--- config.mk ---
export PLATFORM = ihp-sg13g2
export DESIGN_NAME = uart_tx
export DESIGN_NICKNAME = d
export VERILOG_FILES = /design/src/rtl/uart_pkg.sv /design/src/rtl/uart_tx_fifo.sv /design/src/rtl/uart_tx.sv
export SDC_FILE = /design/constraint.sdc
export NUM_CORES = 1
export LEC_CHECK = 0
export ABC_AREA = 1
export BUFFER_PORTS_ARGS = -buffer_cell sg13g2_buf_2
export CELL_PAD_IN_SITES_DETAIL_PLACEMENT = 1
export CELL_PAD_IN_SITES_GLOBAL_PLACEMENT = 1
export CORE_ASPECT_RATIO = 1.75
export CORE_MARGIN = 35
export CORE_UTILIZATION = 40
export CTS_CLUSTER_DIAMETER = 150
export DETAILED_ROUTE_END_ITERATION = 10
export PLACE_DENSITY = 0.79
export SLEW_MARGIN = 10
export SYNTH_ARGS = -nofsm -noshare
export SYNTH_HDL_FRONTEND = slang
export SYNTH_SLANG_ARGS = --single-unit
--- constraint.sdc ---
create_clock -name clk -period 1.6 [get_ports clk]
set_input_delay 0.24 -clock clk [delete_from_list [all_inputs] [get_ports clk]]
set_output_delay 0.24 -clock clk [all_outputs]
set_load 0.005 [all_outputs]
--- src/rtl/uart_pkg.sv ---
// Shared UART definitions: FSM states, 8N1 frame constants
// and bit-period computation, reused by the TX and RX paths.
package uart_pkg;

  typedef enum logic [1:0] {
    IDLE  = 2'd0,
    START = 2'd1,
    DATA  = 2'd2,
    STOP  = 2'd3
  } uart_state_t;

  localparam int   UART_DATA_BITS = 8;
  localparam logic UART_START_BIT = 1'b0;
  localparam logic UART_STOP_BIT  = 1'b1;

  function automatic int uart_clks_per_bit(
    input int clock_freq,
    input int baud_rate
  );
    return clock_freq / baud_rate;
  endfunction

endpackage

--- src/rtl/uart_tx_fifo.sv ---
// Synchronous transmit FIFO, DEPTH x WIDTH, with flush.
// Ports: i_push/i_din, i_pop/o_dout (head), o_full, o_empty.
module uart_tx_fifo #(
  parameter int DEPTH = 4,
  parameter int WIDTH = 8
) (
  input  logic             clk,
  input  logic             rst,
  input  logic             i_flush,
  input  logic             i_push,
  input  logic [WIDTH-1:0] i_din,
  input  logic             i_pop,
  output logic [WIDTH-1:0] o_dout,
  output logic             o_full,
  output logic             o_empty
);

  localparam int PTR_W = $clog2(DEPTH);
  localparam logic [PTR_W:0] CNT_FULL = (PTR_W+1)'(DEPTH);

  logic [WIDTH-1:0] r_mem [DEPTH];
  logic [PTR_W-1:0] r_wr_ptr;
  logic [PTR_W-1:0] r_rd_ptr;
  logic [PTR_W:0]   r_count;
  logic             w_do_push;
  logic             w_do_pop;

  assign w_do_push = i_push && !o_full;
  assign w_do_pop  = i_pop && !o_empty;
  assign o_full    = (r_count == CNT_FULL);
  assign o_empty   = (r_count == '0);
  assign o_dout    = r_mem[r_rd_ptr];

  always_ff @(posedge clk) begin
    if (w_do_push && !i_flush)
      r_mem[r_wr_ptr] <= i_din;
  end

  always_ff @(posedge clk or posedge rst) begin
    if (rst) begin
      r_wr_ptr <= '0;
      r_rd_ptr <= '0;
      r_count  <= '0;
    end else if (i_flush) begin
      r_wr_ptr <= '0;
      r_rd_ptr <= '0;
      r_count  <= '0;
    end else begin
      if (w_do_push)
        r_wr_ptr <= r_wr_ptr + 1'b1;
      if (w_do_pop)
        r_rd_ptr <= r_rd_ptr + 1'b1;
      unique case ({w_do_push, w_do_pop})
        2'b10:   r_count <= r_count + 1'b1;
        2'b01:   r_count <= r_count - 1'b1;
        default: r_count <= r_count;
      endcase
    end
  end

endmodule

--- src/rtl/uart_tx.sv ---
// UART transmitter, 8N1, with a small input FIFO.
// Ports: data/valid/ready byte input, tx serial out, busy.
module uart_tx
  import uart_pkg::*;
#(
  parameter int BAUD_RATE  = 9600,
  parameter int CLOCK_FREQ = 38400000,
  parameter int FIFO_DEPTH = 4
) (
  input  logic       clk,
  input  logic       rst,
  input  logic       soft_reset,
  input  logic [7:0] data,
  input  logic       valid,
  output logic       ready,
  output logic       tx,
  output logic       busy
);

  localparam int CLKS_PER_BIT =
    uart_clks_per_bit(CLOCK_FREQ, BAUD_RATE);
  localparam int CNT_W =
    (CLKS_PER_BIT > 1) ? $clog2(CLKS_PER_BIT) : 1;
  localparam logic [CNT_W-1:0] CNT_MAX =
    CNT_W'(CLKS_PER_BIT - 1);
  localparam logic [3:0] IDX_MAX =
    4'(UART_DATA_BITS - 1);

  uart_state_t      r_state;
  uart_state_t      w_state_next;
  logic [CNT_W-1:0] r_clk_cnt;
  logic [3:0]       r_bit_idx;
  logic [7:0]       r_shift;
  logic             r_tx;
  logic             w_tx_next;
  logic             w_full;
  logic             w_empty;
  logic             w_push;
  logic             w_pop;
  logic             w_bit_end;
  logic             w_last_bit;
  logic [7:0]       w_fifo_dout;

  assign w_push     = valid && !w_full;
  assign ready      = !w_full;
  assign tx         = r_tx;
  assign w_bit_end  = (r_clk_cnt == CNT_MAX);
  assign w_last_bit = (r_bit_idx == IDX_MAX);
  assign busy       = (r_state != IDLE) || !w_empty;

  uart_tx_fifo #(
    .DEPTH (FIFO_DEPTH),
    .WIDTH (8)
  ) u_fifo (
    .clk     (clk),
    .rst     (rst),
    .i_flush (soft_reset),
    .i_push  (w_push),
    .i_din   (data),
    .i_pop   (w_pop),
    .o_dout  (w_fifo_dout),
    .o_full  (w_full),
    .o_empty (w_empty)
  );

  always_ff @(posedge clk or posedge rst) begin
    if (rst) begin
      r_state   <= IDLE;
      r_clk_cnt <= '0;
      r_bit_idx <= '0;
      r_shift   <= '0;
      r_tx      <= 1'b1;
    end else if (soft_reset) begin
      r_state   <= IDLE;
      r_clk_cnt <= '0;
      r_bit_idx <= '0;
      r_shift   <= '0;
      r_tx      <= 1'b1;
    end else begin
      r_state <= w_state_next;
      r_tx    <= w_tx_next;
      if (r_state == IDLE || w_bit_end)
        r_clk_cnt <= '0;
      else
        r_clk_cnt <= r_clk_cnt + 1'b1;
      if (r_state == DATA && w_bit_end)
        r_bit_idx <= w_last_bit ? '0 : r_bit_idx + 1'b1;
      // byte is owned by the shifter from pop time on
      if (w_pop)
        r_shift <= w_fifo_dout;
      else if (r_state == DATA && w_bit_end)
        r_shift <= r_shift >> 1;
    end
  end

  always_comb begin
    w_state_next = r_state;
    unique case (r_state)
      IDLE:
        if (!w_empty) w_state_next = START;
      START:
        if (w_bit_end) w_state_next = DATA;
      DATA:
        if (w_bit_end && w_last_bit) w_state_next = STOP;
      STOP:
        if (w_bit_end)
          w_state_next = w_empty ? IDLE : START;
      default:
        w_state_next = IDLE;
    endcase
  end

  // tx is registered: compute the level for the next bit
  always_comb begin
    w_pop     = 1'b0;
    w_tx_next = r_tx;
    unique case (r_state)
      IDLE:
        if (!w_empty) begin
          w_pop     = 1'b1;
          w_tx_next = UART_START_BIT;
        end
      START:
        if (w_bit_end) w_tx_next = r_shift[0];
      DATA:
        if (w_bit_end)
          w_tx_next = w_last_bit ? UART_STOP_BIT : r_shift[1];
      STOP:
        if (w_bit_end) begin
          if (!w_empty) begin
            w_pop     = 1'b1;
            w_tx_next = UART_START_BIT;
          end else begin
            w_tx_next = UART_STOP_BIT;
          end
        end
      default:
        w_tx_next = 1'b1;
    endcase
  end

endmodule

==> results of run 1 <==
==> final timing paths <==
path	end	slack [ps]	cells after the start
max in group asynchronous	r_shift[0]	1000	3
min in group asynchronous	r_clk_cnt[5]	290	2
worst max-delay path	r_clk_cnt[11]	190	11
worst min-delay path	tx	140	2
worst min register to register	r_bit_idx[3]	270	2
worst max register to register	r_clk_cnt[11]	190	11
==> stage by stage <==
| stage | total power, mW | area (um2) | hold WS, ps | utilization (%) | std cells |
|---|---|---|---|---|---|
| 3_5_place_dp | 4.15 | 6050 | 258 | 44.9 | 408 |
| 2_1_floorplan | 3.80 | 5810 | 246 | - | 379 |
| 4_1_cts | 6.31 | 6880 | 116 | 51.0 | 439 |
| 5_1_grt | 6.54 | 6890 | 124 | 51.1 | 441 |
| 3_3_place_gp | 4.08 | 6050 | 257 | 44.9 | 408 |
| 6_report | 6.26 | 6890 | 139 | 51.1 | 441 |
==> worst max-delay path, cell delays in order, from the launching register on <==
cell and delay (ps):
dfrbpq_1 200, nand3_1 160, nor3_2 160, buf_1 140, nand2_2 70, nor2b_2 90, nand2_1 70, inv_1 70
nand3_1 80, nor2b_1 100, xnor2_1 110, nor2_1 40
==> cell type report <==
cell class,instances,area (um2)
fill,923,6600
sequential,66,3230
multi-input combinational,232,2050
clock buffer,17,749
timing repair buffer,36,301
inverter,44,254
tie,32,232
clock inverter,14,76.2
==> state kept, by name, summed over array words and instances (netlist names) <==
signal and flops:
r_clk_cnt 12, u_fifo.r_mem 32, tx 1, r_state 2, r_shift 8, r_bit_idx 4
u_fifo.r_count 3, u_fifo.r_wr_ptr 2, u_fifo.r_rd_ptr 2
==> Yosys cell counts <==
library cell,n
nand2_2,7
xnor2_1,1
a21o_1,4
o21ai_1,50
buf_1,1
nand4_1,2
nor3_2,1
nor2_2,5
xor2_1,2
a22oi_1,22
inv_4,2
a21oi_1,8
nand2b_1,4
inv_2,2
nand2_1,66
tiehi,1
and3_1,1
nor2_1,28
nor2b_2,2
nor3_1,13
nor2b_1,4
dfrbpq_1,66
buf_2,4
nand3_1,12
inv_1,40
==> placed cells by master, fill, tap and decap left out, types with 4 or more instances in the layout <==
cell,instances
nand2_1,66
dfrbpq_1,66
inv_1,54
o21ai_1,50
tiehi,32
nor2_1,28
a22oi_1,22
buf_1,20
buf_16,16
buf_2,14
nor3_1,13
nand3_1,12
a21oi_1,8
nand2_2,7
nor2_2,5
nand2b_1,4
a21o_1,4
nor2b_1,4
==> metal layers <==
metal   wire length, um  up-vias  track usage, %
Metal1                -     1349               -
Metal2             6620     1128            11.6
Metal4              200        0          0.0985
Metal5                0        -               0
Metal3             3540       26            5.31
==> repair_timing <==
action,CTS,global route
setup buffers,0,2
endpoints found under the hold margin,0,0
endpoints found under the setup margin,0,2
==> report_power, final <==
group          total, mW  internal, mW  switching, mW
sequential          3.16          2.95          0.213
clock               2.13          1.52          0.607
combinational      0.966         0.358          0.608
==> cell families after synthesis <==
logic type / count (synthesis)
AO/OA/AOI/OAI: 84
XOR/XNOR: 3
AND/OR/NAND/NOR: 145
flip-flops: 66
buffers and inverters: 49
other: 1
==> results.sh, run 1 <==
export IMPL_finalHoldViolations=0
export IMPL_die_area_um2=36100
export IMPL_clock_sinks=66
export IMPL_synth_area_leaders="dfrbpq_1 58%, nand2_1 8.6%, o21ai_1 8.1%"
export IMPL_cts_tree="built"
export IMPL_r2r_start="r_clk_cnt[0]"
export IMPL_fin_skew_ps=4.83
export IMPL_synthMuxAreaShare_pct=0
export IMPL_htree_levels=4
export IMPL_start_util_pct=41.4
export IMPL_power_density_nw_per_um2=908
export IMPL_rsz0062_at_grt="false"
export IMPL_max_cap_violations=0
export IMPL_status="complete, but fails checks"
export IMPL_drtAntennaViolNets=0
export IMPL_vias=2503
export IMPL_slew_viol_final=0
export IMPL_areaGrowthSynthToFinish_pct=23.4
export IMPL_synth_seq_cells=66
export IMPL_clkLatencyLatePin_ps=300
export IMPL_startpoint="r_clk_cnt[0]"
export IMPL_yosysWarnings=1
export IMPL_crit_path_end_kind="register"
export IMPL_finalCritPeriodShare_pct=88.4
export IMPL_fin_tns_setup_ps=0
export IMPL_grt_start_max_net_pins=17
export IMPL_arrival_ps=1590
export IMPL_place_hpwl_um=7920
export IMPL_ios=15
export IMPL_synth_xor_area_share_pct=0.780
export IMPL_syn_area_um2=5590
export IMPL_cts_resized=0
export IMPL_worst_pin_slew_ps=404
export IMPL_avgSynthCellArea_um2=16.1
export IMPL_dr_pass1_iters=4
export IMPL_required_ps=1770
export IMPL_cts_buffers=17
export IMPL_fin_ws_ps=185
export IMPL_timing_fmax_ghz=0.707
export IMPL_layout_min_cycle_time_ps=1410
export IMPL_ys_types=25
export IMPL_critPathLaunchType="register"
export IMPL_yosysSeqAreaShare_pct=57.9
export IMPL_synth_top_cell_area_share_pct=57.9
export IMPL_synth_comb_area_leader="simple AND/OR/NAND/NOR gates"
export IMPL_setup_violations=0
export IMPL_crit_fanout=4
export IMPL_grt_overflow_total=0
export IMPL_io_buffers=14
export IMPL_antenna_found_initial=0
export IMPL_wirelength_um=10400
export IMPL_hp_start="soft_reset"
export IMPL_final_layout_size_suffix_gt1_share_pct=11.8
export IMPL_fin_nets=441
export IMPL_core_area_um2=13500
export IMPL_n_antenna_cell=0
export IMPL_die_width_um=159
export IMPL_synth_area_leader_cell="dfrbpq_1"
export IMPL_cts_clk_slew_worst_paths_ps=30
export IMPL_taps=0
export IMPL_wl_per_cell_um=23.5
export IMPL_power_leakage_nw=411
export IMPL_drt_iter0_markers=105
export IMPL_pre_cts_ws_ps=138
export IMPL_track_usage_pct=4.07
export IMPL_fanout_violations=1
export IMPL_hold_buffers=0
export IMPL_violations="fanout limit"
export IMPL_clock_tree_buffer_depth=2
export IMPL_grt_pass1_vias=2708
export IMPL_peakVddDrop_uv=19700
export IMPL_cts_root_buffer="buf_8"
export IMPL_syn_inst=348
export IMPL_die_h_um=226
export IMPL_relSlewSlack_pct=83.9
export IMPL_gp_congestion=0.473
export IMPL_synth_compound_area_share_pct=14.6
export IMPL_grt_pass1_wl_um=16700
export IMPL_critPathKind="register to register"
export IMPL_via_per_inst=5.68
export IMPL_row_count=40
export IMPL_drc=0
export IMPL_synth_simple_area_share_pct=21.3
export IMPL_hp_class="primary input to register"
No activity file was read; power rests on OpenSTA's default activity.
==> run 2, diff against run 1 <==
Clock period 1.6 ns to 1.68 ns, I/O delays scaled along.
==> run 2 against run 1 <==
  * The run still ends with fanout limit unresolved
  * Die area stayed put
  * Sequential power down 5%
  * Clock skew up 4.8 ps
  * Setup slack better by 55 ps
  * Largest cell class unchanged
  * Highest routed layer unchanged
==> results.sh, run 2 (synthesis gave the netlist of run 1 again) <==
export IMPL_status="complete, but fails checks"
export IMPL_violations="fanout limit"
export IMPL_grt_pass1_wl_um=17000
export IMPL_crit_path_top_delay_cell="dfrbpq_1"
export IMPL_antenna_found_initial=0
export IMPL_grt_busiest_layer="Metal2"
export IMPL_wirelength_um=10300
export IMPL_place_hpwl_um=7810
export IMPL_largest_register="u_fifo.r_mem"
export IMPL_crit_path_end_kind="register"
export IMPL_finalCritPeriodShare_pct=85.7
export IMPL_fin_area_um2=6860
export IMPL_dr_pass1_iters=4
export IMPL_path_buf_inv=2
export IMPL_worst_pin_slew_ps=408
export IMPL_power_leakage_nw=408
export IMPL_timing_fmax_ghz=0.695
export IMPL_track_usage_pct=4.18
export IMPL_row_count=40
export IMPL_setup_violations=0
export IMPL_utilization_pct=50.8
export IMPL_ios=15
export IMPL_htree_levels=4
export IMPL_switching_share_pct=22.9
export IMPL_die_h_um=226
export IMPL_drc=0
export IMPL_layout_min_cycle_time_ps=1440
export IMPL_relSlewSlack_pct=83.7
export IMPL_arrival_ps=1610
export IMPL_areaGrowthSynthToFinish_pct=22.9
export IMPL_cts_setup_buffers=0
export IMPL_clock_sinks=66
export IMPL_die_width_um=159
export IMPL_grt_overflow_total=0
export IMPL_pwr_share_clk_pct=34.2
export IMPL_hold_buffers=0
export IMPL_core_area_um2=13500
export IMPL_fin_skew_ps=9.59
export IMPL_cts_buffers=17
export IMPL_n_antenna_cell=0
export IMPL_clkLatencyLatePin_ps=300
export IMPL_fin_ws_ps=240
export IMPL_reg_top3="u_fifo.r_mem x32, r_clk_cnt x12, r_shift x8"
export IMPL_fin_tns_setup_ps=0
export IMPL_critPathLaunchType="register"
export IMPL_fin_nets=438
export IMPL_via_per_inst=5.67
export IMPL_start_util_pct=41.4
export IMPL_pre_cts_ws_ps=241
export IMPL_fanout_violations=1
export IMPL_comb_power_share_pct=15.3
export IMPL_peakVddDrop_uv=4810
export IMPL_finalHoldViolations=0
export IMPL_rsz0062_at_grt="false"
export IMPL_use_metal2_pct=12.1
export IMPL_cts_resized=0
export IMPL_fill_cells=940
export IMPL_power_density_nw_per_um2=868
export IMPL_dpl_instance_area_um2=6040
export IMPL_hp_class="primary input to register"
export IMPL_clock_tree_buffer_depth=2
export IMPL_drtAntennaViolNets=0
export IMPL_internal_power_mw=4.60
export IMPL_die_area_um2=36100
export IMPL_cts_root_buffer="buf_8"
export IMPL_vias=2484
export IMPL_crit_fanout=8
export IMPL_max_cap_violations=0
export IMPL_drt_iter0_markers=83
export IMPL_cp_slowest_stage_delay_ps=210
export IMPL_gr_usage_metal4_pct=0.0862
export IMPL_largest_reg_flops=32
export IMPL_critPathKind="register to register"
export IMPL_cts_clk_slew_worst_paths_ps=30
export IMPL_power_switching_mw=1.36
export IMPL_final_layout_size_suffix_gt1_share_pct=12.1
export IMPL_cp_common_cell="nand2_2"
export IMPL_metal3_usage_pct=5.35
export IMPL_crit_family="simple AND/OR/NAND/NOR gates"
export IMPL_grt_pass1_vias=2641
export IMPL_gp_congestion=0.474
export IMPL_wl_per_cell_um=23.5
export IMPL_cts_tree="built"
export IMPL_final_cell_mix="66 x nand2_1, 66 x dfrbpq_1, 54 x inv_1"
export IMPL_io_buffers=14
export IMPL_required_ps=1850
export IMPL_crit_chain="nand3_1 > nor3_2 > nand2_2 > nand2_2 > nand2_2 > inv_1 > nor2_2 > buf_1 > a22oi_1 > a21oi_1"
export IMPL_slew_viol_final=0
export IMPL_pwr_share_seq_pct=50.5
export IMPL_grt_start_max_net_pins=17
export IMPL_taps=0
run 2: cell count changes in the layout (fill, tap and decap cells not counted):
cell	delta
buf_1	-4
buf_2	+3
buf_4	-2
run 2: power groups by stage:
stage	Sequential (mW)	Combinational [mW]	Clock [mW]
4_1_cts	3.02	0.923	2.07
5_1_grt	3.06	1.05	2.14
3_3_place_gp	3.02	0.870	0
6_report	3.01	0.914	2.04
2_1_floorplan	2.96	0.665	0
3_5_place_dp	3.03	0.914	0
run 2: metal layers:
metal   wire length, um  vias to the layer above
Metal5                0                        -
Metal4              180                        0
Metal3             3570                       28
Metal2             6550                     1112
Metal1                -                     1344
run 2: area by class of cell:
class | instances | area (um2) | share of cell area, %
flip-flops and latches | 66 | 3230 | 47.1
multi-input cells | 232 | 2050 | 29.8
clock buffers | 17 | 749 | 10.9
repair buffers | 33 | 270 | 3.94
inverters | 44 | 254 | 3.70
tie cells | 32 | 232 | 3.38
clock inverters | 14 | 76.2 | 1.11
run 2: worst register-to-register path, delay by kind of cell (launching register included):
| kind | cells | stage delay (ps) |
|---|---|---|
| DFF | 1 | 210 |
| and+or+nand+nor | 6 | 660 |
| buffers and inverters | 2 | 230 |
| AOI/OAI and AO/OA | 2 | 200 |
run 2: path summary, 6_finish.rpt:
check                             start            to  slack, ps  depth (start not counted)
max                        r_clk_cnt[0]    r_shift[1]        240                         10
max reg2reg                r_clk_cnt[0]    r_shift[1]        240                         10
min reg2reg                r_bit_idx[3]  r_bit_idx[3]        280                          2
max in group asynchronous           rst    r_shift[1]        960                          4
min                          soft_reset            tx        150                          2
min in group asynchronous           rst  r_clk_cnt[8]        240                          2
run 2: per-stage QoR:
stage / hold slack, ps / power (mW) / cells
after floorplan: 246 / 3.62 / 379
after global placement: 255 / 3.89 / 407
after detailed placement: 268 / 3.94 / 407
after CTS: 141 / 6.01 / 438
after global routing: 120 / 6.25 / 438
final: 147 / 5.96 / 438
==> run 3, diff against run 2 <==
Settings changed: CORE_UTILIZATION 40 to 52, CTS_CLUSTER_DIAMETER 150 to 50, PLACE_DENSITY 0.79 to 0.95.
==> run 3 against run 2 <==
  * The flow still finishes with violations (fanout limit)
  * Die area decreased by 15%
  * Sequential cell count unchanged
  * Non-clock buffer count increased by 1
  * Sequential power about the same
  * Global-route usage increased by 0.71 points
==> results.sh, run 3 (synthesis gave the netlist of run 1 again) <==
export IMPL_status="complete, but fails checks"
export IMPL_violations="fanout limit"
export IMPL_via_per_inst=5.85
export IMPL_wirelength_um=10400
export IMPL_ios=15
export IMPL_die_h_um=207
export IMPL_clock_sinks=66
export IMPL_dr_pass1_iters=4
export IMPL_multiInputGateArea_um2=2050
export IMPL_drc=0
export IMPL_areaGrowthSynthToFinish_pct=16.5
export IMPL_fill_cells=709
export IMPL_setup_violations=0
export IMPL_cts_buffers=17
export IMPL_utilization_pct=62.9
export IMPL_layout_min_cycle_time_ps=1480
export IMPL_fin_tns_setup_ps=0
export IMPL_io_buffers=14
export IMPL_whs_ps=103
export IMPL_track_usage_pct=4.90
export IMPL_row_count=35
export IMPL_drt_iter0_markers=131
export IMPL_wl_metal4_um=243
export IMPL_start_util_pct=54.0
export IMPL_critPathLaunchType="register"
export IMPL_switching_share_pct=24.3
export IMPL_required_ps=1890
export IMPL_drtAntennaViolNets=0
export IMPL_fin_skew_ps=5.39
export IMPL_cts_tree="built"
export IMPL_pwr_share_clk_pct=23.5
export IMPL_crit_fanout=8
export IMPL_cts_resized=0
export IMPL_arrival_ps=1700
export IMPL_taps=0
export IMPL_largest_register="u_fifo.r_mem"
export IMPL_peakVddDrop_uv=4060
export IMPL_htree_levels=4
export IMPL_power_density_nw_per_um2=789
export IMPL_relSlewSlack_pct=88.9
export IMPL_cts_setup_buffers=0
export IMPL_gp_congestion=0.478
export IMPL_n_antenna_cell=0
export IMPL_die_area_um2=30700
export IMPL_layout_cells_non_filler=439
export IMPL_wl_metal3_um=3680
export IMPL_internal_power_mw=3.89
export IMPL_vias=2568
export IMPL_metal2_length_um=6480
export IMPL_finalHoldViolations=0
export IMPL_top_layer="Metal4"
export IMPL_grt_start_max_net_pins=17
export IMPL_worst_pin_slew_ps=278
export IMPL_core_area_um2=10400
export IMPL_grt_pass1_vias=2623
export IMPL_fin_nets=439
export IMPL_dpl_instance_area_um2=6040
export IMPL_dpl_cell_count=408
export IMPL_comb_power_share_pct=18.0
export IMPL_critPathKind="register to register"
export IMPL_die_width_um=148
export IMPL_reg_top3="u_fifo.r_mem x32, r_clk_cnt x12, r_shift x8"
export IMPL_hold_buffers=0
export IMPL_largest_reg_flops=32
export IMPL_crit_path_end_kind="register"
export IMPL_place_hpwl_um=7910
export IMPL_cts_clk_slew_worst_paths_ps=30
export IMPL_grt_overflow_total=0
export IMPL_r2r_start="r_clk_cnt[0]"
export IMPL_power_leakage_nw=221
export IMPL_rsz0062_at_grt="false"
export IMPL_seqCellArea_um2=3230
export IMPL_final_cell_mix="66 x nand2_1, 66 x dfrbpq_1, 54 x inv_1"
export IMPL_hp_class="primary input to register"
export IMPL_power_switching_mw=1.25
export IMPL_fanout_violations=1
export IMPL_pwr_share_seq_pct=58.5
export IMPL_cts_root_buffer="buf_4"
export IMPL_final_layout_size_suffix_gt1_share_pct=11.4
export IMPL_finalCritPeriodShare_pct=88.3
export IMPL_max_cap_violations=0
export IMPL_slew_viol_final=0
export IMPL_antenna_found_initial=0
export IMPL_clkLatencyLatePin_ps=340
export IMPL_fin_area_um2=6510
export IMPL_timing_fmax_ghz=0.674
export IMPL_startpoint="r_clk_cnt[0]"
export IMPL_wl_per_cell_um=23.7
export IMPL_clock_tree_buffer_depth=2
export IMPL_grt_pass1_wl_um=17000
export IMPL_hp_start="soft_reset"
-- run 3: cell types whose count changed in the layout (fill, tap and decap cells not counted), sizes merged --
| cell | before | now |
|---|---|---|
| buf | 50 | 51 |
-- run 3: power groups by stage --
| stage | Sequential (mW) | Combinational [mW] | Clock, mW |
|---|---|---|---|
| after CTS | 3.01 | 0.926 | 1.22 |
| after floorplan | 2.96 | 0.665 | 0 |
| final | 3.00 | 0.926 | 1.20 |
| after detailed placement | 3.02 | 0.913 | 0 |
| after global placement | 3.01 | 0.858 | 0 |
| after global routing | 3.04 | 1.04 | 1.28 |
-- run 3: path summary, 6_finish.rpt --
kind,end,slack (ps),cells past startpoint
min in group asynchronous,u_fifo.r_rd_ptr[1],280,2
worst min-delay path,tx,100,2
max in group asynchronous,r_shift[4],1130,3
worst min register to register,r_bit_idx[3],280,2
worst max register to register,r_shift[2],200,11
worst max-delay path,r_shift[2],200,11
-- run 3: layout make-up --
class | count | share of cell area, %
Sequential cell | 66 | 49.7
Multi-Input combinational cell | 232 | 31.5
Clock buffer | 17 | 6.02
Timing Repair Buffer | 34 | 4.18
Inverter | 44 | 3.90
Tie cell | 32 | 3.57
Clock inverter | 14 | 1.17
-- run 3: critical path, cell delays in order (launching register included) --
cell	delay, ps
dfrbpq_1	210
nand3_1	160
nor3_2	190
nand2_2	130
nor2b_2	120
inv_4	60
nand2_1	100
nor2_2	60
buf_1	150
inv_2	80
nor2_1	40
a21oi_1	70
-- run 3: per-layer routing --
metal | vias up | global-route usage, %
Metal1 | 1348 | -
Metal2 | 1171 | 14.2
Metal3 | 49 | 6.23
Metal4 | 0 | 0.0440
Metal5 | - | 0
-- run 3: metrics by stage --
step | total power [mW] | setup WS (ps)
global route | 5.37 | 44.9
CTS | 5.16 | 199
detailed placement | 3.94 | 217
global placement | 3.86 | 307
finish | 5.13 | 197
floorplan | 3.62 | 534
